This run uses the IHP SG13G2 PDK with a modified .lib file. The gates' delay, capacitance and power values were changed, so the results differ from those of the original IHP SG13G2. The other PDK files (.lef, .gds, wire RC) are unchanged.

## src/rtl/bus_arbiter_pkg.sv

```systemverilog
// Shared encodings for the directional bus arbiter and its NodeIO peers.
package bus_arbiter_pkg;

  localparam int unsigned CTRL_W = 3;
  localparam logic [CTRL_W-1:0] CTRL_TX   = 3'b100;
  localparam logic [CTRL_W-1:0] CTRL_RX   = 3'b010;
  localparam logic [CTRL_W-1:0] CTRL_BYP  = 3'b001;
  localparam logic [CTRL_W-1:0] CTRL_IDLE = 3'b000;

  typedef enum logic [1:0] {
    ST_IDLE = 2'd0,
    ST_TX   = 2'd1,
    ST_PROP = 2'd2,
    ST_COOL = 2'd3
  } state_t;

  // Request slice layout is {valid, dest[digits-1:0]}.
  localparam int unsigned REQ_DEST_LSB = 0;

  function automatic int unsigned req_slice_w(int unsigned digits);
    return digits + 1;
  endfunction

  function automatic int unsigned req_valid_ofs(int unsigned digits);
    return digits;
  endfunction

endpackage

```

## src/rtl/bus_arbiter_if.sv

```systemverilog
// Request/control bundle between the arbiter and the NodeIO ports of one bus segment.
interface bus_arbiter_if
  import bus_arbiter_pkg::*;
#(
  parameter int unsigned NODE_COUNT       = 8,
  parameter int unsigned NODE_COUNT_DIGIT = 3,
  parameter int unsigned DROP_CNT_W       = 8
);

  logic [NODE_COUNT*(NODE_COUNT_DIGIT+1)-1:0] request_in;
  logic [NODE_COUNT*CTRL_W-1:0]               control_out;
  logic                                       busy;
  logic [NODE_COUNT_DIGIT-1:0]                grant_node;
  logic [DROP_CNT_W-1:0]                      drop_count;

  modport master (
    input  request_in,
    output control_out, busy, grant_node, drop_count
  );

  modport slave (
    output request_in,
    input  control_out, busy, grant_node, drop_count
  );

endinterface

```

## src/rtl/bus_arbiter_rr_picker.sv

```systemverilog
// Round-robin priority search: first set request after ptr, wrapping at NODE_COUNT-1.
module rr_picker #(
  parameter int unsigned NODE_COUNT       = 8,
  parameter int unsigned NODE_COUNT_DIGIT = 3
) (
  input  logic [NODE_COUNT-1:0]       req,
  input  logic [NODE_COUNT_DIGIT-1:0] ptr,
  output logic                        found,
  output logic [NODE_COUNT_DIGIT-1:0] idx
);

  logic [NODE_COUNT_DIGIT-1:0] cand;

  always_comb begin
    found = 1'b0;
    idx   = '0;
    cand  = '0;
    for (int unsigned k = 1; k <= NODE_COUNT; k++) begin
      cand = NODE_COUNT_DIGIT'((32'(ptr) + k) % NODE_COUNT);
      if (!found && req[cand]) begin
        found = 1'b1;
        idx   = cand;
      end
    end
  end

endmodule

```

## src/rtl/bus_arbiter.sv

```systemverilog
// Single-transfer arbiter for one directional bus segment: grants a source,
// then walks Tx / bypass / Rx control codes hop by hop to the destination.
module bus_arbiter
  import bus_arbiter_pkg::*;
#(
  parameter int unsigned NODE_COUNT       = 8,
  parameter int unsigned NODE_COUNT_DIGIT = 3,
  parameter int unsigned DIRECTION        = 0,
  parameter int unsigned DROP_CNT_W       = 8
) (
  input logic           clk,
  input logic           reset,
  bus_arbiter_if.master bus
);

  localparam int unsigned D    = NODE_COUNT_DIGIT;
  localparam int unsigned RW   = req_slice_w(D);
  localparam int unsigned VOFS = req_valid_ofs(D);
  localparam int unsigned SW   = DROP_CNT_W + D + 1;

  state_t state, state_nx;

  logic [D-1:0] src, src_nx;
  logic [D-1:0] dst, dst_nx;
  logic [D-1:0] h, h_nx;
  logic [D-1:0] rr_ptr, rr_ptr_nx;
  logic [D-1:0] hops;
  logic [D-1:0] node;

  logic [D-1:0]          req_dest [NODE_COUNT];
  logic [NODE_COUNT-1:0] req_vld;
  logic [NODE_COUNT-1:0] legal_req;
  logic [D:0]            n_drop;
  logic [SW-1:0]         drop_sum;
  logic [DROP_CNT_W-1:0] drop_nx;

  logic         found;
  logic [D-1:0] pick;

  logic [NODE_COUNT*CTRL_W-1:0] ctrl_nx;
  logic                         busy_nx;
  logic [D-1:0]                 grant_nx;

  // Illegal requests (wrong direction or self-addressed) are masked and counted.
  always_comb begin
    legal_req = '0;
    req_vld   = '0;
    n_drop    = '0;
    for (int unsigned n = 0; n < NODE_COUNT; n++) begin
      req_dest[n] = bus.request_in[n*RW + REQ_DEST_LSB +: D];
      req_vld[n]  = bus.request_in[n*RW + VOFS];
      if (DIRECTION == 0) legal_req[n] = req_vld[n] && (req_dest[n] > D'(n));
      else                legal_req[n] = req_vld[n] && (req_dest[n] < D'(n));
      if (req_vld[n] && !legal_req[n]) n_drop = n_drop + 1'b1;
    end
  end

  rr_picker #(
    .NODE_COUNT       (NODE_COUNT),
    .NODE_COUNT_DIGIT (D)
  ) u_rr_picker (
    .req   (legal_req),
    .ptr   (rr_ptr),
    .found (found),
    .idx   (pick)
  );

  assign hops     = (DIRECTION == 0) ? (dst - src) : (src - dst);
  assign drop_sum = SW'(bus.drop_count) + SW'(n_drop);

  always_ff @(posedge clk or negedge reset) begin
    if (!reset) state <= ST_IDLE;
    else        state <= state_nx;
  end

  always_comb begin
    state_nx  = state;
    src_nx    = src;
    dst_nx    = dst;
    h_nx      = h;
    rr_ptr_nx = rr_ptr;
    drop_nx   = bus.drop_count;
    unique case (state)
      ST_IDLE: begin
        if (|drop_sum[SW-1:DROP_CNT_W]) drop_nx = '1;
        else                            drop_nx = drop_sum[DROP_CNT_W-1:0];
        if (found) begin
          state_nx  = ST_TX;
          src_nx    = pick;
          dst_nx    = req_dest[pick];
          rr_ptr_nx = pick;
        end
      end
      ST_TX: begin
        state_nx = ST_PROP;
        h_nx     = D'(1);
      end
      ST_PROP: begin
        if (h == hops) begin
          state_nx = ST_COOL;
          h_nx     = '0;
        end else begin
          h_nx = h + 1'b1;
        end
      end
      ST_COOL: state_nx = ST_IDLE;
      default: state_nx = ST_IDLE;
    endcase
  end

  // Outputs are decoded from the next state and registered, so each control
  // code appears in the same cycle as the state it belongs to.
  always_comb begin
    ctrl_nx  = '0;
    busy_nx  = (state_nx != ST_IDLE);
    grant_nx = bus.grant_node;
    node     = '0;
    unique case (state_nx)
      ST_TX: begin
        ctrl_nx[src_nx*CTRL_W +: CTRL_W] = CTRL_TX;
        grant_nx                         = src_nx;
      end
      ST_PROP: begin
        node = (DIRECTION == 0) ? (src_nx + h_nx) : (src_nx - h_nx);
        ctrl_nx[node*CTRL_W +: CTRL_W] = (h_nx == hops) ? CTRL_RX : CTRL_BYP;
      end
      default: ctrl_nx = '0;
    endcase
  end

  always_ff @(posedge clk or negedge reset) begin
    if (!reset) begin
      src             <= '0;
      dst             <= '0;
      h               <= '0;
      rr_ptr          <= D'(NODE_COUNT - 1);
      bus.control_out <= '0;
      bus.busy        <= 1'b0;
      bus.grant_node  <= '0;
      bus.drop_count  <= '0;
    end else begin
      src             <= src_nx;
      dst             <= dst_nx;
      h               <= h_nx;
      rr_ptr          <= rr_ptr_nx;
      bus.control_out <= ctrl_nx;
      bus.busy        <= busy_nx;
      bus.grant_node  <= grant_nx;
      bus.drop_count  <= drop_nx;
    end
  end

endmodule

```

## src/flat_wrapper.sv

```systemverilog
// flat-port wrapper written by rule: the top's interface ports become plain ports
module bus_arbiter_flat import bus_arbiter_pkg::*;
#(
  parameter int unsigned NODE_COUNT       = 8,
  parameter int unsigned NODE_COUNT_DIGIT = 3,
  parameter int unsigned DIRECTION        = 0,
  parameter int unsigned DROP_CNT_W       = 8
)
  (clk, reset, bus_request_in, bus_control_out, bus_busy, bus_grant_node, bus_drop_count);
  bus_arbiter_if #(.NODE_COUNT(NODE_COUNT), .NODE_COUNT_DIGIT(NODE_COUNT_DIGIT), .DROP_CNT_W(DROP_CNT_W)) bus_i ();
  input logic clk;
  input logic reset;
  input wire logic [$bits(bus_i.request_in)-1:0] bus_request_in;
  output wire logic [$bits(bus_i.control_out)-1:0] bus_control_out;
  output wire logic [$bits(bus_i.busy)-1:0] bus_busy;
  output wire logic [$bits(bus_i.grant_node)-1:0] bus_grant_node;
  output wire logic [$bits(bus_i.drop_count)-1:0] bus_drop_count;
  assign bus_i.request_in = bus_request_in;
  assign bus_control_out = bus_i.control_out;
  assign bus_busy = bus_i.busy;
  assign bus_grant_node = bus_i.grant_node;
  assign bus_drop_count = bus_i.drop_count;
  bus_arbiter #(.NODE_COUNT(NODE_COUNT), .NODE_COUNT_DIGIT(NODE_COUNT_DIGIT), .DIRECTION(DIRECTION), .DROP_CNT_W(DROP_CNT_W)) u_core (.clk(clk), .reset(reset), .bus(bus_i));
endmodule
```

## config.mk

```make
export PLATFORM = ihp-sg13g2
export DESIGN_NAME = bus_arbiter_flat
export DESIGN_NICKNAME = d
export VERILOG_FILES = /design/src/rtl/bus_arbiter_pkg.sv /design/src/rtl/bus_arbiter_if.sv /design/src/rtl/bus_arbiter_rr_picker.sv /design/src/rtl/bus_arbiter.sv /design/src/flat_wrapper.sv
export SDC_FILE = /design/constraint.sdc
export NUM_CORES = 1
export LEC_CHECK = 0
export BUFFER_PORTS_ARGS = -buffer_cell sg13g2_buf_2
export CORE_MARGIN = 25
export CORE_UTILIZATION = 40
export CTS_BUF_LIST = sg13g2_buf_16
export DETAILED_ROUTE_END_ITERATION = 8
export LIB_FILES = /design/modified/sg13g2_stdcell_typ_1p20V_25C.lib
export PLACE_DENSITY_LB_ADDON = 0.08
export SYNTH_ARGS = -nofsm -noshare
export SYNTH_HDL_FRONTEND = slang
export SYNTH_SLANG_ARGS = --single-unit
```

## constraint.sdc

```tcl
create_clock -name clk -period 4.15 [get_ports clk]
set_clock_uncertainty 0.2 [all_clocks]
set_input_delay 0.415 -clock clk [delete_from_list [all_inputs] [get_ports clk]]
set_output_delay 0.415 -clock clk [all_outputs]
set_load 0.05 [all_outputs]
```

## ihp-sg13g2_excerpts/config.mk

```make
# Excerpt of ihp-sg13g2/config.mk
# The design's config.mk overrides what is set with ?=.
export DONT_USE_CELLS += \
sg13g2_lgcp_1 \
sg13g2_sighold \
sg13g2_slgcp_1 \
sg13g2_dfrbp_2
export IO_PLACER_V ?= Metal2
export IO_PLACER_H ?= Metal3
export CORE_MARGIN ?= 17.5
export PLACE_DENSITY ?= 0.65
export MIN_ROUTING_LAYER    ?= Metal2
export MAX_ROUTING_LAYER    ?= Metal5
```

## ihp-sg13g2_excerpts/tech.lef

```lef
# Excerpt of ihp-sg13g2/lef/sg13g2_tech.lef
LAYER Metal2
  TYPE ROUTING ;
  DIRECTION VERTICAL ;
  PITCH 0.48 ;
  WIDTH 0.20 ;
END Metal2
LAYER Metal3
  TYPE ROUTING ;
  DIRECTION HORIZONTAL ;
  PITCH 0.42 ;
  WIDTH 0.20 ;
END Metal3
LAYER Metal4
  TYPE ROUTING ;
  DIRECTION VERTICAL ;
  PITCH 0.48 ;
  WIDTH 0.20 ;
END Metal4
LAYER Metal5
  TYPE ROUTING ;
  DIRECTION HORIZONTAL ;
  PITCH 0.42 ;
  WIDTH 0.20 ;
END Metal5
# Excerpt of ihp-sg13g2/lef/sg13g2_stdcell.lef
SITE CoreSite
  CLASS CORE ;
  SIZE 0.48 BY 3.78 ;
END CoreSite
```

## ihp-sg13g2_excerpts/setRC.tcl

```tcl
# Excerpt of ihp-sg13g2/setRC.tcl
# Resistance in kohm and capacitance in pF, per um of wire. Final timing uses extracted values instead.
set_layer_rc -layer Metal2 -resistance 2.53519E-03 -capacitance 1.69121E-04
set_layer_rc -layer Metal3 -resistance 1.54329E-03 -capacitance 1.82832E-04
set_layer_rc -layer Metal4 -resistance 6.31424E-04 -capacitance 1.66454E-04
set_layer_rc -layer Metal5 -resistance 6.84051E-04 -capacitance 8.57431E-05
set_wire_rc -signal -resistance 2.07259E-03 -capacitance 1.73072E-04
set_wire_rc -clock -resistance 2.48603E-03 -capacitance 1.44812E-04
```

## ihp-sg13g2_excerpts/modified/cells.lib

```liberty
/* Modified .lib (not the original IHP SG13G2 values) */
/* Excerpt of the modified library that the flow read. Cells: for some kinds of gate, the type with
   the most instances after synthesis of run 1. It also covers part of the worst setup path after
   layout of run 1. Delay tables are given for some arcs of that path, cut to the rows and columns
   near its slews and loads. Of an arc's conditions, only those that set its delay on the path are
   kept. The other tables are samples, cut to their first index points. Everything else is left out.
   */
/* /design/modified/sg13g2_stdcell_typ_1p20V_25C.lib (modified) */
library (sg13g2_stdcell_typ_1p20V_25C) {
  delay_model : table_lookup;
  capacitive_load_unit (1,pf);
  leakage_power_unit : "1pW";
  time_unit : "1ns";
  voltage_unit : "1V";
  nom_voltage : 1.2;
  power_lut_template (POWER_7x7ds1) {
    variable_1 : input_transition_time;
    variable_2 : total_output_net_capacitance;
  }
  lu_table_template (TIMING_DELAY_7x7ds1) {
    variable_1 : input_net_transition;
    variable_2 : total_output_net_capacitance;
  }
  power_lut_template (passive_POWER_7x1ds1) {
    variable_1 : input_transition_time;
  }
  cell (sg13g2_a21oi_1) {
    area : 9.072;
    cell_leakage_power : 50.3699;
    pin (Y) {
      direction : "output";
      function : "!((A1*A2)+B1)";
    }
    pin (A1) {
      direction : "input";
      capacitance : 0.00397837;
    }
    pin (A2) {
      direction : "input";
      capacitance : 0.00402533;
    }
    pin (B1) {
      direction : "input";
      capacitance : 0.00379934;
    }
  }
  cell (sg13g2_a22oi_1) {
    area : 10.8486;
    pin (Y) {
      direction : "output";
      function : "!((A1*A2)+(B1*B2))";
      timing () {
        related_pin : "B2";
        timing_sense : negative_unate;
        timing_type : combinational;
        when : "(A1 * !A2)";
        cell_rise (TIMING_DELAY_7x7ds1) {
          index_1 ("0.0966, 0.174");
          index_2 ("0.039, 0.0648");
          values ( \
            "0.38381, 0.569949", \
            "0.427089, 0.613112" \
          );
        }
      }
    }
    pin (A1) {
      direction : "input";
      capacitance : 0.00409677;
    }
    pin (A2) {
      direction : "input";
      capacitance : 0.00408631;
    }
    pin (B1) {
      direction : "input";
      capacitance : 0.00400999;
    }
    pin (B2) {
      direction : "input";
      capacitance : 0.00398031;
    }
  }
  cell (sg13g2_and2_1) {
    area : 9.072;
    cell_leakage_power : 94.9509;
    pin (X) {
      direction : "output";
      function : "(A*B)";
      timing () {
        related_pin : "A";
        timing_sense : positive_unate;
        timing_type : combinational;
        cell_rise (TIMING_DELAY_7x7ds1) {
          index_1 ("0.0186, 0.0966");
          index_2 ("0.001, 0.0234");
          values ( \
            "0.0961314, 0.195869", \
            "0.142806, 0.243955" \
          );
        }
      }
    }
    pin (A) {
      direction : "input";
      capacitance : 0.00333075;
    }
    pin (B) {
      direction : "input";
      capacitance : 0.00332232;
    }
  }
  cell (sg13g2_buf_1) {
    area : 7.2576;
    cell_leakage_power : 55.1585;
    pin (X) {
      direction : "output";
      function : "A";
    }
    pin (A) {
      direction : "input";
      capacitance : 0.00285187;
    }
  }
  cell (sg13g2_buf_2) {
    area : 9.072;
    pin (X) {
      direction : "output";
      function : "A";
      timing () {
        related_pin : "A";
        timing_sense : positive_unate;
        timing_type : combinational;
        cell_rise (TIMING_DELAY_7x7ds1) {
          index_1 ("0.174, 0.3294, 0.6408");
          index_2 ("0.001, 0.0468, 0.078");
          values ( \
            "0.162472, 0.262792, 0.323214", \
            "0.210853, 0.317009, 0.376447", \
            "0.277293, 0.397094, 0.455908" \
          );
        }
      }
    }
    pin (A) {
      direction : "input";
      capacitance : 0.00330027;
    }
  }
  cell (sg13g2_dfrbpq_1) {
    area : 48.9888;
    cell_leakage_power : 188.891;
    pin (Q) {
      direction : "output";
      function : "IQ";
      timing () {
        related_pin : "CLK";
        timing_sense : non_unate;
        timing_type : rising_edge;
        cell_rise (TIMING_DELAY_7x7ds1) {
          index_1 ("0.0186, 0.0966");
          index_2 ("0.001, 0.0234");
          values ( \
            "0.14537, 0.206047", \
            "0.180311, 0.241523" \
          );
        }
      }
    }
    pin (CLK) {
      direction : "input";
      capacitance : 0.00396064;
      internal_power () {
        rise_power (passive_POWER_7x1ds1) {
          index_1 ("0.0186, 0.0966, 0.174");
          values ( \
            "0.0123724, 0.0119398, 0.0119693" \
          );
        }
      }
    }
    pin (D) {
      direction : "input";
      capacitance : 0.00203006;
    }
    pin (RESET_B) {
      direction : "input";
      capacitance : 0.00727392;
    }
    ff (IQ,IQN) {
      clear : "RESET_B'";
      clocked_on : "CLK";
      next_state : "D";
    }
  }
  cell (sg13g2_inv_1) {
    area : 5.4432;
    cell_leakage_power : 30.8716;
    pin (Y) {
      direction : "output";
      function : "!(A)";
      timing () {
        related_pin : "A";
        timing_sense : negative_unate;
        timing_type : combinational;
        cell_rise (TIMING_DELAY_7x7ds1) {
          index_1 ("0.0186, 0.0966");
          index_2 ("0.001, 0.0234");
          values ( \
            "0.0230325, 0.0950845", \
            "0.0446134, 0.142664" \
          );
        }
      }
    }
    pin (A) {
      direction : "input";
      capacitance : 0.00410045;
    }
  }
  cell (sg13g2_mux2_1) {
    area : 18.144;
    cell_leakage_power : 125.633;
    pin (X) {
      direction : "output";
      function : "(!S*A0)+(S*A1)";
      timing () {
        related_pin : "A0";
        timing_sense : positive_unate;
        timing_type : combinational;
        cell_rise (TIMING_DELAY_7x7ds1) {
          index_1 ("0.174, 0.3294, 0.6408");
          index_2 ("0.001, 0.0234");
          values ( \
            "0.171996, 0.2611", \
            "0.215252, 0.306133", \
            "0.275179, 0.373782" \
          );
        }
      }
    }
    pin (A0) {
      direction : "input";
      capacitance : 0.00319763;
    }
    pin (A1) {
      direction : "input";
      capacitance : 0.0033173;
    }
    pin (S) {
      direction : "input";
      capacitance : 0.00580786;
    }
  }
  cell (sg13g2_nand2_1) {
    area : 7.2576;
    cell_leakage_power : 60.9342;
    pin (Y) {
      direction : "output";
      function : "!(A*B)";
      internal_power () {
        related_pin : "B";
        rise_power (POWER_7x7ds1) {
          index_1 ("0.0186, 0.0966");
          index_2 ("0.001, 0.0234");
          values ( \
            "0.00257032, 0.00276473", \
            "0.00236931, 0.00258536" \
          );
        }
      }
    }
    pin (A) {
      direction : "input";
      capacitance : 0.00346312;
    }
    pin (B) {
      direction : "input";
      capacitance : 0.00357374;
    }
  }
  cell (sg13g2_nand3_1) {
    area : 9.072;
    pin (Y) {
      direction : "output";
      function : "!(A*B*C)";
      timing () {
        related_pin : "C";
        timing_sense : negative_unate;
        timing_type : combinational;
        cell_fall (TIMING_DELAY_7x7ds1) {
          index_1 ("0.0966, 0.174, 0.3294");
          index_2 ("0.001, 0.0234");
          values ( \
            "0.118537, 0.319981", \
            "0.142841, 0.357762", \
            "0.176246, 0.422463" \
          );
        }
      }
    }
    pin (A) {
      direction : "input";
      capacitance : 0.00345572;
    }
    pin (B) {
      direction : "input";
      capacitance : 0.00361139;
    }
    pin (C) {
      direction : "input";
      capacitance : 0.003575;
    }
  }
  cell (sg13g2_nor2_1) {
    area : 7.2576;
    cell_leakage_power : 40.6325;
    pin (Y) {
      direction : "output";
      function : "!(A+B)";
      timing () {
        related_pin : "B";
        timing_sense : negative_unate;
        timing_type : combinational;
        cell_rise (TIMING_DELAY_7x7ds1) {
          index_1 ("0.0186, 0.0966, 0.174");
          index_2 ("0.001, 0.0234");
          values ( \
            "0.0584821, 0.277009", \
            "0.0962252, 0.33526", \
            "0.116612, 0.390141" \
          );
        }
      }
      internal_power () {
        related_pin : "B";
        rise_power (POWER_7x7ds1) {
          index_1 ("0.0186, 0.0966");
          index_2 ("0.001, 0.0234");
          values ( \
            "0.00249055, 0.00295639", \
            "0.00239755, 0.00267397" \
          );
        }
      }
    }
    pin (A) {
      direction : "input";
      capacitance : 0.00331434;
    }
    pin (B) {
      direction : "input";
      capacitance : 0.00318178;
    }
  }
  cell (sg13g2_o21ai_1) {
    area : 9.072;
    cell_leakage_power : 63.32;
    pin (Y) {
      direction : "output";
      function : "!((A1+A2)*B1)";
      timing () {
        related_pin : "A2";
        timing_sense : negative_unate;
        timing_type : combinational;
        cell_rise (TIMING_DELAY_7x7ds1) {
          index_1 ("0.0966, 0.174, 0.3294, 0.6408");
          index_2 ("0.001, 0.0234");
          values ( \
            "0.0852605, 0.244432", \
            "0.105286, 0.278191", \
            "0.134176, 0.340947", \
            "0.176815, 0.441143" \
          );
        }
      }
    }
    pin (A1) {
      direction : "input";
      capacitance : 0.00333783;
    }
    pin (A2) {
      direction : "input";
      capacitance : 0.00330719;
    }
    pin (B1) {
      direction : "input";
      capacitance : 0.00317753;
    }
  }
  cell (sg13g2_or2_1) {
    area : 9.072;
    cell_leakage_power : 43.6601;
    pin (X) {
      direction : "output";
      function : "(A+B)";
      timing () {
        related_pin : "A";
        timing_sense : positive_unate;
        timing_type : combinational;
        cell_rise (TIMING_DELAY_7x7ds1) {
          index_1 ("0.0186, 0.0966, 0.174");
          index_2 ("0.001, 0.0234, 0.039");
          values ( \
            "0.0603124, 0.130905, 0.177378", \
            "0.100078, 0.17123, 0.21776", \
            "0.125722, 0.197804, 0.244291" \
          );
        }
      }
    }
    pin (A) {
      direction : "input";
      capacitance : 0.00353031;
    }
    pin (B) {
      direction : "input";
      capacitance : 0.00328488;
    }
  }
  cell (sg13g2_tielo) {
    area : 7.2576;
    cell_leakage_power : 24.8746;
    pin (L_LO) {
      direction : "output";
      function : "0";
    }
  }
  cell (sg13g2_xnor2_1) {
    area : 14.5152;
    cell_leakage_power : 138.285;
    pin (Y) {
      direction : "output";
      function : "!(A^B)";
      timing () {
        related_pin : "A";
        timing_sense : non_unate;
        timing_type : combinational;
        cell_fall (TIMING_DELAY_7x7ds1) {
          index_1 ("0.0966, 0.174, 0.3294");
          index_2 ("0.0234, 0.039, 0.0648");
          values ( \
            "0.19317, 0.262996, 0.377418", \
            "0.227275, 0.29984, 0.415503", \
            "0.283735, 0.364601, 0.487366" \
          );
        }
      }
    }
    pin (A) {
      direction : "input";
      capacitance : 0.00708346;
    }
    pin (B) {
      direction : "input";
      capacitance : 0.00641127;
    }
  }
}
```

# results with the modified .lib
; Word-level counts from Yosys, hierarchy flattened
; Cells that the tools add are included.
[word_totals]
regBits = 50
latch_bits = 0
mem_bits_rw = 0
romBits = 0
inputBits = 34
word_cells = 154
mem_count = 0
[op_classes]
add_sub_neg = 21
mul = 2
div = 0
magnitude_cmp = 16
n_eq_ne = 7
n_shift = 4
muxes = 53
bitwise = 3
n_reduce_logical = 39
[op_table]
columns = op, count
row1 = 5-bit negation with 34-bit output, 2
row2 = "3-bit by 34-bit variable shift with 24-bit output, first input constant", 2
row3 = 24-bit bitwise AND, 2
row4 = 24-bit one-hot mux with 2 select lines, 1
row5 = 3-bit two-way mux, 13
row6 = 3-bit by 34-bit variable part select with 24-bit output, 1
row7 = "3-bit by 34-bit variable part select with 24-bit output, first input constant", 1
row8 = "3-bit by 4-bit < comparator with 1-bit output, second input constant", 8
row9 = 4-bit two-way mux, 7
row10 = "4-bit by 1-bit adder with 4-bit output, second input constant", 6
row11 = 1-bit binary-select mux with 3-bit select, 8
row12 = 1-bit logical AND, 21
row13 = 1-bit two-way mux, 17
row14 = 1-bit zero test, 14
row15 = "3-bit adder, second input constant", 4
row16 = "3-bit by 2-bit multiplier with 5-bit output, second input constant", 2
row17 = "3-bit by 1-bit adder with 3-bit output, second input constant", 3
row18 = 8-bit by 4-bit adder with 9-bit output, 1
row19 = 3-bit binary-select mux with 3-bit select, 1
row20 = "3-bit greater-than comparator, second input constant", 3
row21 = 8-bit two-way mux, 1
row22 = 2-bit one-hot mux with 4 select lines, 1
row23 = "3-bit by 2-bit adder with 3-bit output, second input constant", 2
row24 = "2-bit equality test, second input constant", 3
row25 = 15 further kinds, 21

; Longest topological paths before layout
; Gate-level depths: netlist of run 1.
[depth]
ltp_word = 34
depth_mapped = 16
mapped_depth_nobuf = 13

; Modules after synthesis
; From an unflattened synthesis of run 1, not the netlist that was laid out.
[hier_totals]
cells_unflattened = 508
hier_area_um2 = 7611.0
[by_module_without_submodules]
columns = mod, instances, cells_per_inst, area_each_um2, seq_area_each_um2
row1 = bus_arbiter, 1, 376, 5800.5, 2449.4
row2 = rr_picker, 1, 132, 1810.5, 0.0

; Worst setup path after synthesis of run 1
; No wires, ideal clock.
[synth_path]
path_kind = in2reg
startpoint = input bus_request_in[2]
endpoint = register u_core.bus.control_out[4] (netlist name)
setup_time_ps = 120
arrival_time_ps = 3199
path_slack_ps = 631
stages = 14
path_buffers = 3
path_cell_list = or3_1 > buf_4 > and2_2 > mux4_1 > a221oi_1 > nand4_1 > o21ai_1 > buf_4 > buf_16 > a22oi_1 > xnor2_1 > xnor2_1 > mux2_1 > nor2b_1
[synth_between]
elab_chain_cells = 34
[synth_lines]
columns = element, line_no
row1 = start: declaration, flat_wrapper.sv:13  ; input wire logic [$bits(bus_i.request_in)-1:0] bus_request_in;
row2 = 3-bit by 1-bit greater-than comparator with 1-bit output (*), bus_arbiter.sv:52  ; if (DIRECTION == 0) legal_req[n] = req_vld[n] && (req_dest[n] > D'(n));
row3 = 1-bit logical AND (*), bus_arbiter.sv:52
row4 = 1-bit binary-select mux with 3-bit select, bus_arbiter_rr_picker.sv:20  ; if (!found && req[cand]) begin
row5 = 1-bit two-way mux (implied by the code), bus_arbiter_rr_picker.sv:20
row6 = 1-bit two-way mux, bus_arbiter_rr_picker.sv:20
row7 = 1-bit zero test, bus_arbiter_rr_picker.sv:20
row8 = 1-bit logical AND, bus_arbiter_rr_picker.sv:20
row9 = 1-bit two-way mux, bus_arbiter_rr_picker.sv:20
row10 = [... 19 more ...], n/a
row11 = 3-bit two-way mux, bus_arbiter.sv:83  ; unique case (state)
row12 = 3-bit adder, bus_arbiter.sv:124  ; node = (DIRECTION == 0) ? (src_nx + h_nx) : (src_nx - h_nx);
row13 = 3-bit by 2-bit multiplier with 5-bit output, bus_arbiter.sv:125  ; ctrl_nx[node*CTRL_W +: CTRL_W] = (h_nx == hops) ? CTRL_RX : CTRL_BYP;
row14 = 5-bit negation with 34-bit output, bus_arbiter.sv:125
row15 = 3-bit by 34-bit variable part select with 24-bit output / 3-bit by 34-bit variable shift with 24-bit output (equally long branches), bus_arbiter.sv:125
row16 = 24-bit bitwise AND (no line), n/a
row17 = 24-bit one-hot mux with 2 select lines (*), bus_arbiter.sv:118  ; unique case (state_nx)
row18 = named net u_core.ctrl_nx[4], bus_arbiter.sv:40  ; logic [NODE_COUNT*CTRL_W-1:0] ctrl_nx;
; The timed path passes the listed nets; every way through them passes the cells marked *. The select of a mux whose other input is x is not followed.
; A chain may end at the register's enable or synchronous reset.

; Worst setup path after layout of run 1
[layout_path]
startpoint = input bus_request_in[8]
endpoint = register u_core.bus.control_out[12] (netlist name)
[layout_between]
elab_chain_cells = 34
[layout_lines]
columns = element, line_no
row1 = 3-bit by 2-bit greater-than comparator with 1-bit output (*), bus_arbiter.sv:52
row2 = 1-bit logical AND (*), bus_arbiter.sv:52
row3 = 1-bit binary-select mux with 3-bit select, bus_arbiter_rr_picker.sv:20
row4 = 1-bit two-way mux (implied by the code), bus_arbiter_rr_picker.sv:20
row5 = 1-bit two-way mux, bus_arbiter_rr_picker.sv:20
row6 = 1-bit zero test, bus_arbiter_rr_picker.sv:20
row7 = 1-bit logical AND, bus_arbiter_rr_picker.sv:20
row8 = 1-bit two-way mux, bus_arbiter_rr_picker.sv:20
row9 = [... 19 more ...], n/a
row10 = 3-bit two-way mux, bus_arbiter.sv:83
row11 = 3-bit adder, bus_arbiter.sv:124
row12 = 3-bit by 2-bit multiplier with 5-bit output, bus_arbiter.sv:125
row13 = 5-bit negation with 34-bit output, bus_arbiter.sv:125
row14 = 3-bit by 34-bit variable part select with 24-bit output / 3-bit by 34-bit variable shift with 24-bit output (equally long branches), bus_arbiter.sv:125
row15 = 24-bit bitwise AND (no line), n/a
row16 = 24-bit one-hot mux with 2 select lines (*), bus_arbiter.sv:118
row17 = named net u_core.ctrl_nx[12], bus_arbiter.sv:40
; Marks and branches as above.

; Use of the excerpt's cells after synthesis of run 1
[synth_cell_usage]
columns = cell_type, count, total_area_um2
row1 = nand2_1, 58, 420.9
row2 = nor2_1, 58, 420.9
row3 = dfrbpq_1, 49, 2400.5
row4 = o21ai_1, 44, 399.2
row5 = a21oi_1, 34, 308.4
row6 = and2_1, 29, 263.1
row7 = xnor2_1, 22, 319.3
row8 = mux2_1, 20, 362.9
row9 = nand3_1, 20, 181.4
row10 = buf_1, 18, 130.6
row11 = inv_1, 16, 87.1
row12 = or2_1, 15, 136.1
row13 = a22oi_1, 12, 130.2
row14 = buf_2, 8, 72.6
row15 = tielo, 1, 7.3
row16 = other types (26), 160, 2151.9
row17 = total, 564, 7792.4

; Worst setup path after layout of run 1, arc by arc
; With extracted wires. A load is pins plus wire; the timer also models wire resistance, so a delay can differ from the table's value at that load.
[layout_path_start]
path_kind = in2reg
port_arrival_ns = 0.4150
[layout_path_arcs]
columns = cell_type, pins, edge_in_out, input_wire_delay_ns, in_slew_ns, load_pF, arc_delay_ns
row1 = buf_2, A to X, fall to fall, 0.0001, 0.0002, 0.0218, 0.1106
row2 = a21o_1, A2 to X, fall to fall, 0.0002, 0.0616, 0.0254, 0.2337
row3 = a22oi_1, B2 to Y, fall to rise, 0.0005, 0.1131, 0.0465, 0.4465
row4 = nand4_1, B to Y, rise to fall, 0.0010, 0.5134, 0.0085, 0.3584
row5 = nand2_1, A to Y, fall to rise, 0.0001, 0.2629, 0.0044, 0.1172
row6 = nand3_1, C to Y, rise to fall, 0.0000, 0.1052, 0.0154, 0.2519
row7 = o21ai_1, A2 to Y, fall to rise, 0.0002, 0.2163, 0.0180, 0.2512
row8 = buf_2, A to X, rise to rise, 0.0003, 0.2199, 0.0377, 0.2581
row9 = a22oi_1, A1 to Y, rise to fall, 0.0006, 0.1232, 0.0267, 0.2600
row10 = xnor2_1, A to Y, fall to fall, 0.0007, 0.2667, 0.0366, 0.3259
row11 = nor4_2, D to Y, fall to rise, 0.0006, 0.2719, 0.0101, 0.2998
row12 = mux2_1, A0 to X, rise to rise, 0.0001, 0.2890, 0.0076, 0.2306
row13 = a221oi_1, C1 to Y, rise to fall, 0.0001, 0.0637, 0.0082, 0.0751
row14 = nor2_1, B to Y, fall to rise, 0.0001, 0.1590, 0.0048, 0.1585
[layout_path_end]
arrival_time_ns = 3.7972
required_ns = 4.0678
path_slack_ns = 0.2706

# results with the modified .lib
==> results of run 1 <==
==> worst paths after layout <==
check	start	end	slack, ns	cells past startpoint
worst max-delay path	bus_request_in[8]	u_core.bus.control_out[12]$_DFF_PN0_	0.27	14
worst min-delay path	u_core.bus.grant_node[1]$_DFFE_PN0P_	u_core.bus.grant_node[1]$_DFFE_PN0P_	0.15	1
worst max register to register	u_core.rr_ptr[1]$_DFFE_PN1P_	u_core.bus.control_out[12]$_DFF_PN0_	0.32	14
worst min register to register	u_core.bus.grant_node[1]$_DFFE_PN0P_	u_core.bus.grant_node[1]$_DFFE_PN0P_	0.15	1
max in group asynchronous	reset	u_core.dst[1]$_DFFE_PN0P_	2.53	3
min in group asynchronous	reset	u_core.bus.control_out[21]$_DFF_PN0_	0.25	1
==> timing repair <==
| item | 4_1_cts | 5_1_grt |
|---|---|---|
| setup endpoints to repair | 0 | 11 |
| setup buffers | 0 | 3 |
| resized for setup | 0 | 3 |
| hold endpoints to repair | 0 | 0 |
==> cell usage in the layout (no fill, tap or decap), types with 4 or more instances in the layout <==
master    Yosys  routed
and2_1       29      29
nor3_1       12      12
nand2_1      58      58
a221oi_1     21      21
or3_1         4       4
a21o_1       15      15
nor2_1       58      57
nor2b_1      10      10
dfrbpq_1     49      49
or2_1        15      15
nor4_1        4       4
nand2b_1     19      19
xnor2_1      22      22
a22oi_1      12      12
buf_16        2       9
buf_1        18      56
nand3_1      20      20
and3_1       12      12
nand4_1      20      20
inv_1        16      23
mux4_1        6       6
a21oi_1      34      34
mux2_1       20      20
o21ai_1      44      44
buf_2         8      71
nor2_2        5       6
==> Yosys cell counts <==
master / n / area [um^2]
buf_1: 18 / 131
nor3_2: 1 / 16.3
nor2_1: 58 / 421
and2_1: 29 / 263
or3_1: 4 / 50.8
and2_2: 1 / 10.9
nor3_1: 12 / 109
nor4_1: 4 / 43.5
nand3_1: 20 / 181
nor2b_2: 1 / 12.7
nand4_1: 20 / 218
nor2b_1: 10 / 90.7
dfrbpq_1: 49 / 2400
nand2_1: 58 / 421
xnor2_1: 22 / 319
inv_2: 1 / 7.26
buf_16: 2 / 90.7
nor4_2: 2 / 43.5
nand2b_1: 19 / 172
a22oi_1: 12 / 130
buf_4: 9 / 131
xor2_1: 3 / 43.5
buf_8: 2 / 47.2
a21o_1: 15 / 191
and4_1: 1 / 14.5
a21oi_1: 34 / 308
inv_4: 1 / 10.9
a21oi_2: 3 / 43.5
or2_1: 15 / 136
inv_1: 16 / 87.1
nor2_2: 5 / 54.4
and3_1: 12 / 152
a221oi_1: 21 / 305
o21ai_1: 44 / 399
nand3b_1: 3 / 38.1
mux4_1: 6 / 229
tielo: 1 / 7.26
and3_2: 1 / 12.7
buf_2: 8 / 72.6
or4_1: 1 / 14.5
mux2_1: 20 / 363
==> per-stage QoR <==
step           utilization (%)  worst slack [ns]  instances  hold WS (ns)
2_1_floorplan                -             0.631        564         0.124
3_3_place_gp              44.3            0.0654        650         0.132
3_5_place_dp              44.3           0.00834        650         0.138
5_1_grt                   46.9           -0.0510        669         0.160
6_report                  46.9             0.271        669         0.146
4_1_cts                   46.7             0.257        666         0.148
==> cell type report <==
type | instances | area (um^2)
tie cells | 1 | 7.26
repair buffers | 128 | 1070
clock buffers | 9 | 408
inverters | 18 | 105
flip-flops and latches | 49 | 2400
clock inverters | 7 | 38.1
multi-input cells | 457 | 4810
fillers | 1221 | 10000
==> flip-flops by register name (all words and copies together) (netlist names) <==
signal / cells
u_core.rr_ptr: 3
u_core.bus.grant_node: 3
u_core.src: 3
u_core.bus.busy: 1
u_core.state: 2
u_core.bus.drop_count: 8
u_core.h: 3
u_core.dst: 3
u_core.bus.control_out: 23
==> routing by layer <==
layer | vias up | share of wire [%]
Metal5 | - | 0.090
Metal4 | 2 | 3.8
Metal3 | 118 | 44
Metal2 | 2000 | 52
Metal1 | 2237 | -
==> cell families after synthesis <==
kind of cell / count (synthesis)
AO/OA/AOI/OAI: 129
XOR/XNOR: 25
buffers and inverters: 57
flip-flops: 49
multiplexers: 26
other: 1
AND/OR/NAND/NOR: 277
==> power by group <==
group / switching (mW) / internal (mW) / total [mW]
combinational: 1.25 / 1.00 / 2.25
sequential: 0.112 / 0.973 / 1.09
clock: 0.176 / 0.303 / 0.479
total: 1.54 / 2.28 / 3.82
==> out/results.ini, run 1 <==
[synth]
synthMuxAreaShare_pct = 7.59
syn_inst = 564
ys_warn_count = 1
synth-compound-area-share_pct = 17.7
synthXorXnorAreaFrac_pct = 4.66
synth-seq-cells = 49
yosys.area_share.simple_pct = 31.8
synth.distinct_cells = 41
yosysSeqAreaShare_pct = 30.8
synth.avg_cell_area_um2 = 13.8
synth_area_um2 = 7790
synth_comb_area_leader = simple AND/OR/NAND/NOR gates
synth_nets = 598

[timing]
tightest_slew_ns = 0.514
drv_fanout = 0
max_freq_mhz = 258
setup_viol_count_final = 0
slew_viol_final = 0
period_minus_slack_ns = 3.88
finalHoldViolations = 0
fin_crit_sh_pct = 93.5
slew_headroom_pct = 79.5
setup-tns-final_ns = 0

[global_routing]
grt_most_used_layer = Metal2
grt_start_max_net_pins = 9
grt_use_metal3_pct = 10.2
grtUsagemetal2_pct = 16.7
grt_usage_pct = 6.54
antenna_found_initial = 0
grt_pass1_vias = 4388
grt-ovfl-total = 0
metal4_usage_pct = 0
grt_pass1_wl_um = 27900

[run]
drv_cap = 0

[final_layout]
nets = 698
drive_gt1_share_pct = 14.6
design_area_um2 = 8850
areaGrowthSynthToFinish_pct = 13.5
insertedDiodeCount = 0

[critical_path]
crit_fanout = 8
path_cells = buf_2 > a21o_1 > a22oi_1 > nand4_1 > nand2_1 > nand3_1 > o21ai_1 > buf_2 > a22oi_1 > xnor2_1 > nor4_2 > mux2_1 > a221oi_1 > nor2_1
crit_required_ns = 4.07
cp-start-kind = input port
timing.critical_path.slowest_cell_delay_ns = 0.45
critPathArrivalTime_ns = 3.80
worstSetupPathType = in2reg
cp_top_family = compound AO/OA/AOI/OAI gates
cp_num_buf_inv = 2
cp_slowest_cell = a22oi_1
crit_path_end_kind = register

[floorplan]
initial_core_util_pct = 41.3
die_h_um = 190
die_x_um = 190
ios = 70
rows = 36
taps = 0
placeableCoreArea_um2 = 18900
dieArea_um2 = 35900

[cts]
cts_max_path_buffers = 2
htree_levels = 3
cts_buffers = 9
clk_latency_ns = 0.26
clockRootBuffer = buf_16
cts_tree = done
ctsHoldBuffers = 0
clock_sinks = 49
clk_pin_slew_ns = 0.04

[routing]
vias = 4357
drt_iter0_markers = 285
routed-wl-metal4_um = 672
drt_pass1_iterations = 4
via_per_inst = 6.51
metal2Wirelength_um = 9300
wl_um = 17800
wl_per_cell_um = 26.5
remaining_drc_errors = 0
ant_nets = 0
dr_wl_metal3_um = 7770

[hold_path]
hold_class = reg2reg

[placed_design]
place.port_buffers = 67
hpwlAfterDp_um = 14600
placed_cell_area_um2 = 8370
place_congestion = 0.563

[power_and_ir_drop]
power.leakage_nw = 292
peakVddDrop_mv = 4.77
p_per_area_nw_per_um2 = 431
power_mw = 3.82

[run_status]
status = completed

Note: power is estimated with default switching activity, not from simulation.
==> run 2: changes to the inputs <==
--- a/config.mk
+++ b/config.mk
@@ -5,6 +5,7 @@
 export SDC_FILE = /design/constraint.sdc
 export NUM_CORES = 1
 export LEC_CHECK = 0
+export ABC_AREA = 1
 export BUFFER_PORTS_ARGS = -buffer_cell sg13g2_buf_2
 export CORE_MARGIN = 25
 export CORE_UTILIZATION = 40
# results with the modified .lib
==> out/results.ini, run 2 <==
[critical_path]
cp_top_family = simple AND/OR/NAND/NOR gates
critPathArrivalTime_ns = 3.65  ; -0.15 ns
crit_top_cell = xnor2_1
cp-start-kind = input port
worstSetupPathType = in2reg
crit_required_ns = 4.10  ; +0.03 ns
crit_fanout = 5  ; -3
crit_path_end_kind = register
path_cells = buf_2 > inv_1 > buf_1 > nand4_1 > nand2_1 > nand2_1 > xnor2_1 > xnor2_1 > xnor2_1 > xnor2_1 > xnor2_1 > xnor2_1 > nand2_1 > o21ai_1 > a21oi_1 > o21ai_1 > nand3_1 > nand2_1 > o21ai_1 > inv_1
timing.critical_path.slowest_cell_delay_ns = 0.33  ; -0.12 ns
cp_slowest_cell = nand3_1
cp_num_buf_inv = 4  ; +2

[synth]
synthTopCellsByArea = dfrbpq_1 40%, o21ai_1 11%, nand2_1 10%, inv_1 8.1%, xnor2_1 6.8%
synth_area_um2 = 5990  ; -23%
post-synth-top-count-cell = inv_1
yosysSeqAreaShare_pct = 40.1  ; +9.3 points
synth_common_cells = 89 x inv_1, 84 x nand2_1, 73 x o21ai_1
synth.distinct_cells = 29  ; -29%
synth_top_area_cell = dfrbpq_1
ys_warn_count = 1  ; unchanged
ys.flop_type = dfrbpq_1
syn_inst = 471  ; -16%
synth_top_area_share_pct = 40.1  ; +9.3 points
synth-seq-cells = 49  ; unchanged
synth.avg_cell_area_um2 = 12.7  ; -8.0%
synth_nets = 505  ; -16%

[cts]
cts_buffers = 9  ; unchanged
clk_pin_slew_ns = 0.04  ; about the same
clock_sinks = 49  ; unchanged
ctsHoldBuffers = 0  ; unchanged
cts_tree = done
clockRootBuffer = buf_16
cts_max_path_buffers = 2  ; unchanged
clk_latency_ns = 0.26  ; about the same
htree_levels = 3  ; unchanged

[placed_design]
pre_cts_ws_ns = 0.194  ; +0.185 ns
place_congestion = 0.488  ; -13%
hpwlAfterDp_um = 10500  ; -28%
place.port_buffers = 67  ; unchanged

[routing]
wl_per_cell_um = 21.5  ; -19%
ant_nets = 0  ; unchanged
drt_iter0_markers = 178  ; -38%
vias = 3135  ; -28%
drt_pass1_iterations = 4  ; unchanged
wl_um = 12500  ; -30%
remaining_drc_errors = 0  ; unchanged
via_per_inst = 5.41  ; -17%

[timing]
max_freq_mhz = 270  ; +4.9%
finalWorstSetupSlack_ns = 0.453  ; +0.182 ns
setup_viol_count_final = 0  ; unchanged
slew_headroom_pct = 80.8  ; +1.3 points
setup-tns-final_ns = 0  ; unchanged
slew_viol_final = 0  ; unchanged
period_minus_slack_ns = 3.70  ; -0.182 ns
finalHoldViolations = 0  ; unchanged
tightest_slew_ns = 0.481  ; -0.0321 ns
drv_fanout = 0  ; unchanged
fin_crit_sh_pct = 89.1  ; -4.4 points
rsz0062_at_grt = no

[global_routing]
grt_pass1_vias = 3226  ; -26%
grt_pass1_wl_um = 19600  ; -30%
grt_start_max_net_pins = 9  ; unchanged
grt_usage_pct = 5.89  ; -0.65 points
antenna_found_initial = 0  ; unchanged
grt-ovfl-total = 0  ; unchanged

[final_layout]
fillers = 859  ; -30%
nets = 609  ; -13%
fin_util_pct = 50.5  ; +3.6 points
drive_gt1_share_pct = 16.0  ; +1.4 points
insertedDiodeCount = 0  ; unchanged
areaGrowthSynthToFinish_pct = 19.9
top_regs = u_core.bus.control_out (23), u_core.bus.drop_count (8)
top_register = u_core.bus.control_out
largest_reg_flops = 23  ; unchanged
final_common_cell = inv_1
final_cell_mix = 95 x inv_1, 84 x nand2_1, 73 x o21ai_1

[run]
drv_cap = 0  ; unchanged

[floorplan]
rows = 31  ; -14%
placeableCoreArea_um2 = 14200  ; -25%
initial_core_util_pct = 42.1  ; +0.79 points
taps = 0  ; unchanged
die_x_um = 172  ; -9.1%
die_h_um = 172  ; -9.1%
ios = 70  ; unchanged
dieArea_um2 = 29700  ; -17%

[run_status]
status = completed

[hold_path]
hold_class = reg2reg

==> run 2: area by class of cell <==
cell class              count  area, um^2  share of cell area [%]
multi-input cells         319        2940                    41.0
flip-flops and latches     49        2400                    33.4
repair buffers            104         878                    12.2
tie cells                   1        7.26                   0.101
inverters                  91         508                    7.07
clock buffers               9         408                    5.68
clock inverters             7        38.1                   0.531
==> run 2: cells by family (layout without fill, tap and decap cells) <==
family	after synthesis	after routing	share of synthesized area, %
other	1	1	0.121
XOR/XNOR	33	33	8.00
flip-flops	49	49	40.1
AO/OA/AOI/OAI	95	95	14.8
buffers and inverters	102	211	10.7
AND/OR/NAND/NOR	191	191	26.4
==> run 2: worst paths after layout <==
kind                                                       from  depth (start not counted)  slack (ns)                                    to
min                        u_core.bus.grant_node[1]$_DFFE_PN0P_                          2         0.1  u_core.bus.grant_node[1]$_DFFE_PN0P_
min in group asynchronous                                 reset                          1        0.30   u_core.bus.control_out[2]$_DFF_PN0_
max                                           bus_request_in[0]                         20        0.45  u_core.bus.drop_count[3]$_DFFE_PN0P_
min reg2reg                u_core.bus.grant_node[1]$_DFFE_PN0P_                          2         0.1  u_core.bus.grant_node[1]$_DFFE_PN0P_
max reg2reg                        u_core.rr_ptr[0]$_DFFE_PN1P_                         20        0.48  u_core.bus.control_out[19]$_DFF_PN0_
max in group asynchronous                                 reset                          3        2.62   u_core.bus.control_out[9]$_DFF_PN0_
==> run 2: metal layers <==
metal	GRT usage, %	up-vias	wire [um]
Metal1	-	1731	-
Metal3	9.54	49	5630
Metal5	0	-	0
Metal4	0	0	217
Metal2	14.6	1355	6640
==> run 2: timing repair <==
action                     CTS  global route
resized for setup            0             1
setup buffers                0             2
setup endpoints to repair    0             7
hold endpoints to repair     0             0
==> run 2: worst min-delay path: cells and delay by family, from the launching register on <==
kind	cells	cell delay [ns]
flops	1	0.17
compound gates	1	0.06
buf+inv	1	0.04
==> run 2: through the flow <==
step	cells	area (um^2)	hold WS (ns)
after floorplan	471	5990	0.116
after global placement	562	6720	0.0980
after detailed placement	562	6720	0.0934
after CTS	578	7170	0.108
after global routing	580	7180	0.125
final	580	7180	0.0996
Power of run 2 is left out: the tool's default activity adds up to more than one toggle a clock period on the data nets, which glitch-free logic cannot reach.
==> run 3: changes to the inputs <==
--- a/config.mk
+++ b/config.mk
@@ -8,7 +8,7 @@
 export ABC_AREA = 1
 export BUFFER_PORTS_ARGS = -buffer_cell sg13g2_buf_2
 export CORE_MARGIN = 25
-export CORE_UTILIZATION = 40
+export CORE_UTILIZATION = 45
 export CTS_BUF_LIST = sg13g2_buf_16
 export DETAILED_ROUTE_END_ITERATION = 8
 export LIB_FILES = /design/modified/sg13g2_stdcell_typ_1p20V_25C.lib
==> constraint.sdc (replaced) <==
create_clock -name clk -period 3.9 [get_ports clk]
set_clock_uncertainty 0.2 [all_clocks]
set_input_delay 0.39 -clock clk [delete_from_list [all_inputs] [get_ports clk]]
set_output_delay 0.39 -clock clk [all_outputs]
set_load 0.05 [all_outputs]
# results with the modified .lib
==> out/results.ini, run 3 (synthesized netlist as in run 2, its figures left out) <==
[critical_path]
worstSetupPathType = in2reg
ff2ff_path_depth = 24  ; +20%
cp_top_family = simple AND/OR/NAND/NOR gates
crit_fanout = 5  ; unchanged
critPathArrivalTime_ns = 3.63  ; -0.02 ns
cp_num_buf_inv = 6  ; +2
cp-start-kind = input port
crit_top_cell = o21ai_1
cp_slowest_cell = nand3_1
timing.critical_path.slowest_cell_delay_ns = 0.26  ; -0.07 ns
crit_required_ns = 3.85  ; -0.25 ns
cp.depth = 26  ; +30%
crit_path_end_kind = register

[final_layout]
final_common_cell = inv_1
largest_reg_flops = 23  ; unchanged
drive_gt1_share_pct = 18.4  ; +2.3 points
top_regs = u_core.bus.control_out (23), u_core.bus.drop_count (8)
insertedDiodeCount = 0  ; unchanged
nets = 622  ; +2.1%
areaGrowthSynthToFinish_pct = 22.4
final_cell_mix = 91 x inv_1, 82 x nand2_1, 73 x o21ai_1
top_register = u_core.bus.control_out
layoutNonFillerInstCount = 593  ; +2.2%

[global_routing]
antenna_found_initial = 0  ; unchanged
grt_usage_pct = 6.23  ; +0.34 points
grt_pass1_wl_um = 19200  ; -2.1%
grt-ovfl-total = 0  ; unchanged
grt_pass1_vias = 3154  ; -2.2%
grt_start_max_net_pins = 9  ; unchanged

[cts]
cts_buffers = 9  ; unchanged
clk_pin_slew_ns = 0.04  ; about the same
clockRootBuffer = buf_16
cts_max_path_buffers = 2  ; unchanged
clock_sinks = 49  ; unchanged
cts_tree = done
ctsHoldBuffers = 0  ; unchanged
clk_latency_ns = 0.26  ; about the same
htree_levels = 3  ; unchanged

[floorplan]
die_x_um = 165  ; -4.1%
dieArea_um2 = 27300  ; -8.0%
die_h_um = 165  ; -4.1%
taps = 0  ; unchanged
rows = 30  ; -3.2%
initial_core_util_pct = 46.0  ; +3.9 points
ios = 70  ; unchanged
placeableCoreArea_um2 = 13000  ; -8.6%

[routing]
remaining_drc_errors = 0  ; unchanged
vias = 3222  ; +2.8%
wl_per_cell_um = 21.0  ; -2.4%
drt_iter0_markers = 173  ; -2.8%
wl_um = 12500  ; -0.20%
drt_pass1_iterations = 4  ; unchanged
metal2Wirelength_um = 6690  ; +0.71%
routed-wl-metal4_um = 217  ; unchanged
via_per_inst = 5.43  ; +0.52%
dr_wl_metal3_um = 5560  ; -1.3%
ant_nets = 0  ; unchanged

[timing]
slew_viol_final = 0  ; unchanged
fin_crit_sh_pct = 94.3
tightest_slew_ns = 0.439  ; -0.0422 ns
setup_viol_count_final = 0  ; unchanged
slew_headroom_pct = 82.5  ; +1.7 points
rsz0062_at_grt = yes
period_minus_slack_ns = 3.68
drv_fanout = 0  ; unchanged
finalHoldViolations = 0  ; unchanged
max_freq_mhz = 272

[placed_design]
place.port_buffers = 67  ; unchanged
hpwlAfterDp_um = 10400  ; -1.2%
place_congestion = 0.504  ; +3.3%
placedCellCount = 562  ; unchanged

[run]
drv_cap = 0  ; unchanged

[hold_path]
hold_class = reg2reg
holdPathStages = 2  ; unchanged

[run_status]
status = completed

run 3: cell types whose count changed in the layout (fill, tap and decap cells not counted), sizes merged:
cell	delta
buf	+13
run 3: through the flow:
step / TNS (ns) / hold WS, ns / instance area (um^2) / utilization, % / worst slack, ns
4_1_cts: 0 / 0.131 / 7160 / 55.1 / 0.276
3_3_place_gp: 0 / 0.107 / 6720 / 51.6 / 0.101
5_1_grt: -0.299 / 0.142 / 7330 / 56.3 / -0.0942
2_1_floorplan: 0 / 0.116 / 5990 / - / 0.352
3_5_place_dp: -0.00512 / 0.110 / 6720 / 51.6 / -0.00512
6_report: 0 / 0.124 / 7330 / 56.3 / 0.220
run 3: per-layer routing:
layer	vias up	global-route usage [%]	share of wire (%)
Metal4	0	0	1.7
Metal1	1754	-	-
Metal3	48	10.0	45
Metal5	-	0	0
Metal2	1420	15.5	54
run 3: final timing paths:
check                                                      from                                    to  slack (ns)
setup / recovery                             bus_request_in[25]  u_core.bus.control_out[21]$_DFF_PN0_        0.22
hold / removal             u_core.bus.grant_node[1]$_DFFE_PN0P_  u_core.bus.grant_node[1]$_DFFE_PN0P_        0.12
setup reg to reg                   u_core.rr_ptr[0]$_DFFE_PN1P_  u_core.bus.control_out[21]$_DFF_PN0_        0.26
hold reg to reg            u_core.bus.grant_node[1]$_DFFE_PN0P_  u_core.bus.grant_node[1]$_DFFE_PN0P_        0.12
max in group asynchronous                                 reset               u_core.src[2]$_DFF_PN0_        2.45
min in group asynchronous                                 reset  u_core.bus.control_out[10]$_DFF_PN0_        0.16
run 3: timing repair:
action | in CTS | in global routing
endpoints found under the setup margin | 0 | 22
resized for setup | 0 | 19
endpoints found under the hold margin | 0 | 0
setup buffers | 0 | 15
run 3: tightest hold or removal path: stages, from the launching register on:
cell and delay (ns):
dfrbpq_1 0.17, inv_1 0.04, o21ai_1 0.07
run 3: area by class of cell:
class / count / area (um^2)
multi-input cells: 319 / 2980
flip-flops and latches: 49 / 2400
repair buffers: 117 / 974
fillers: 790 / 5680
clock inverters: 7 / 38.1
inverters: 91 / 519
tie cells: 1 / 7.26
clock buffers: 9 / 408
Power of run 3 is left out for the same reason.
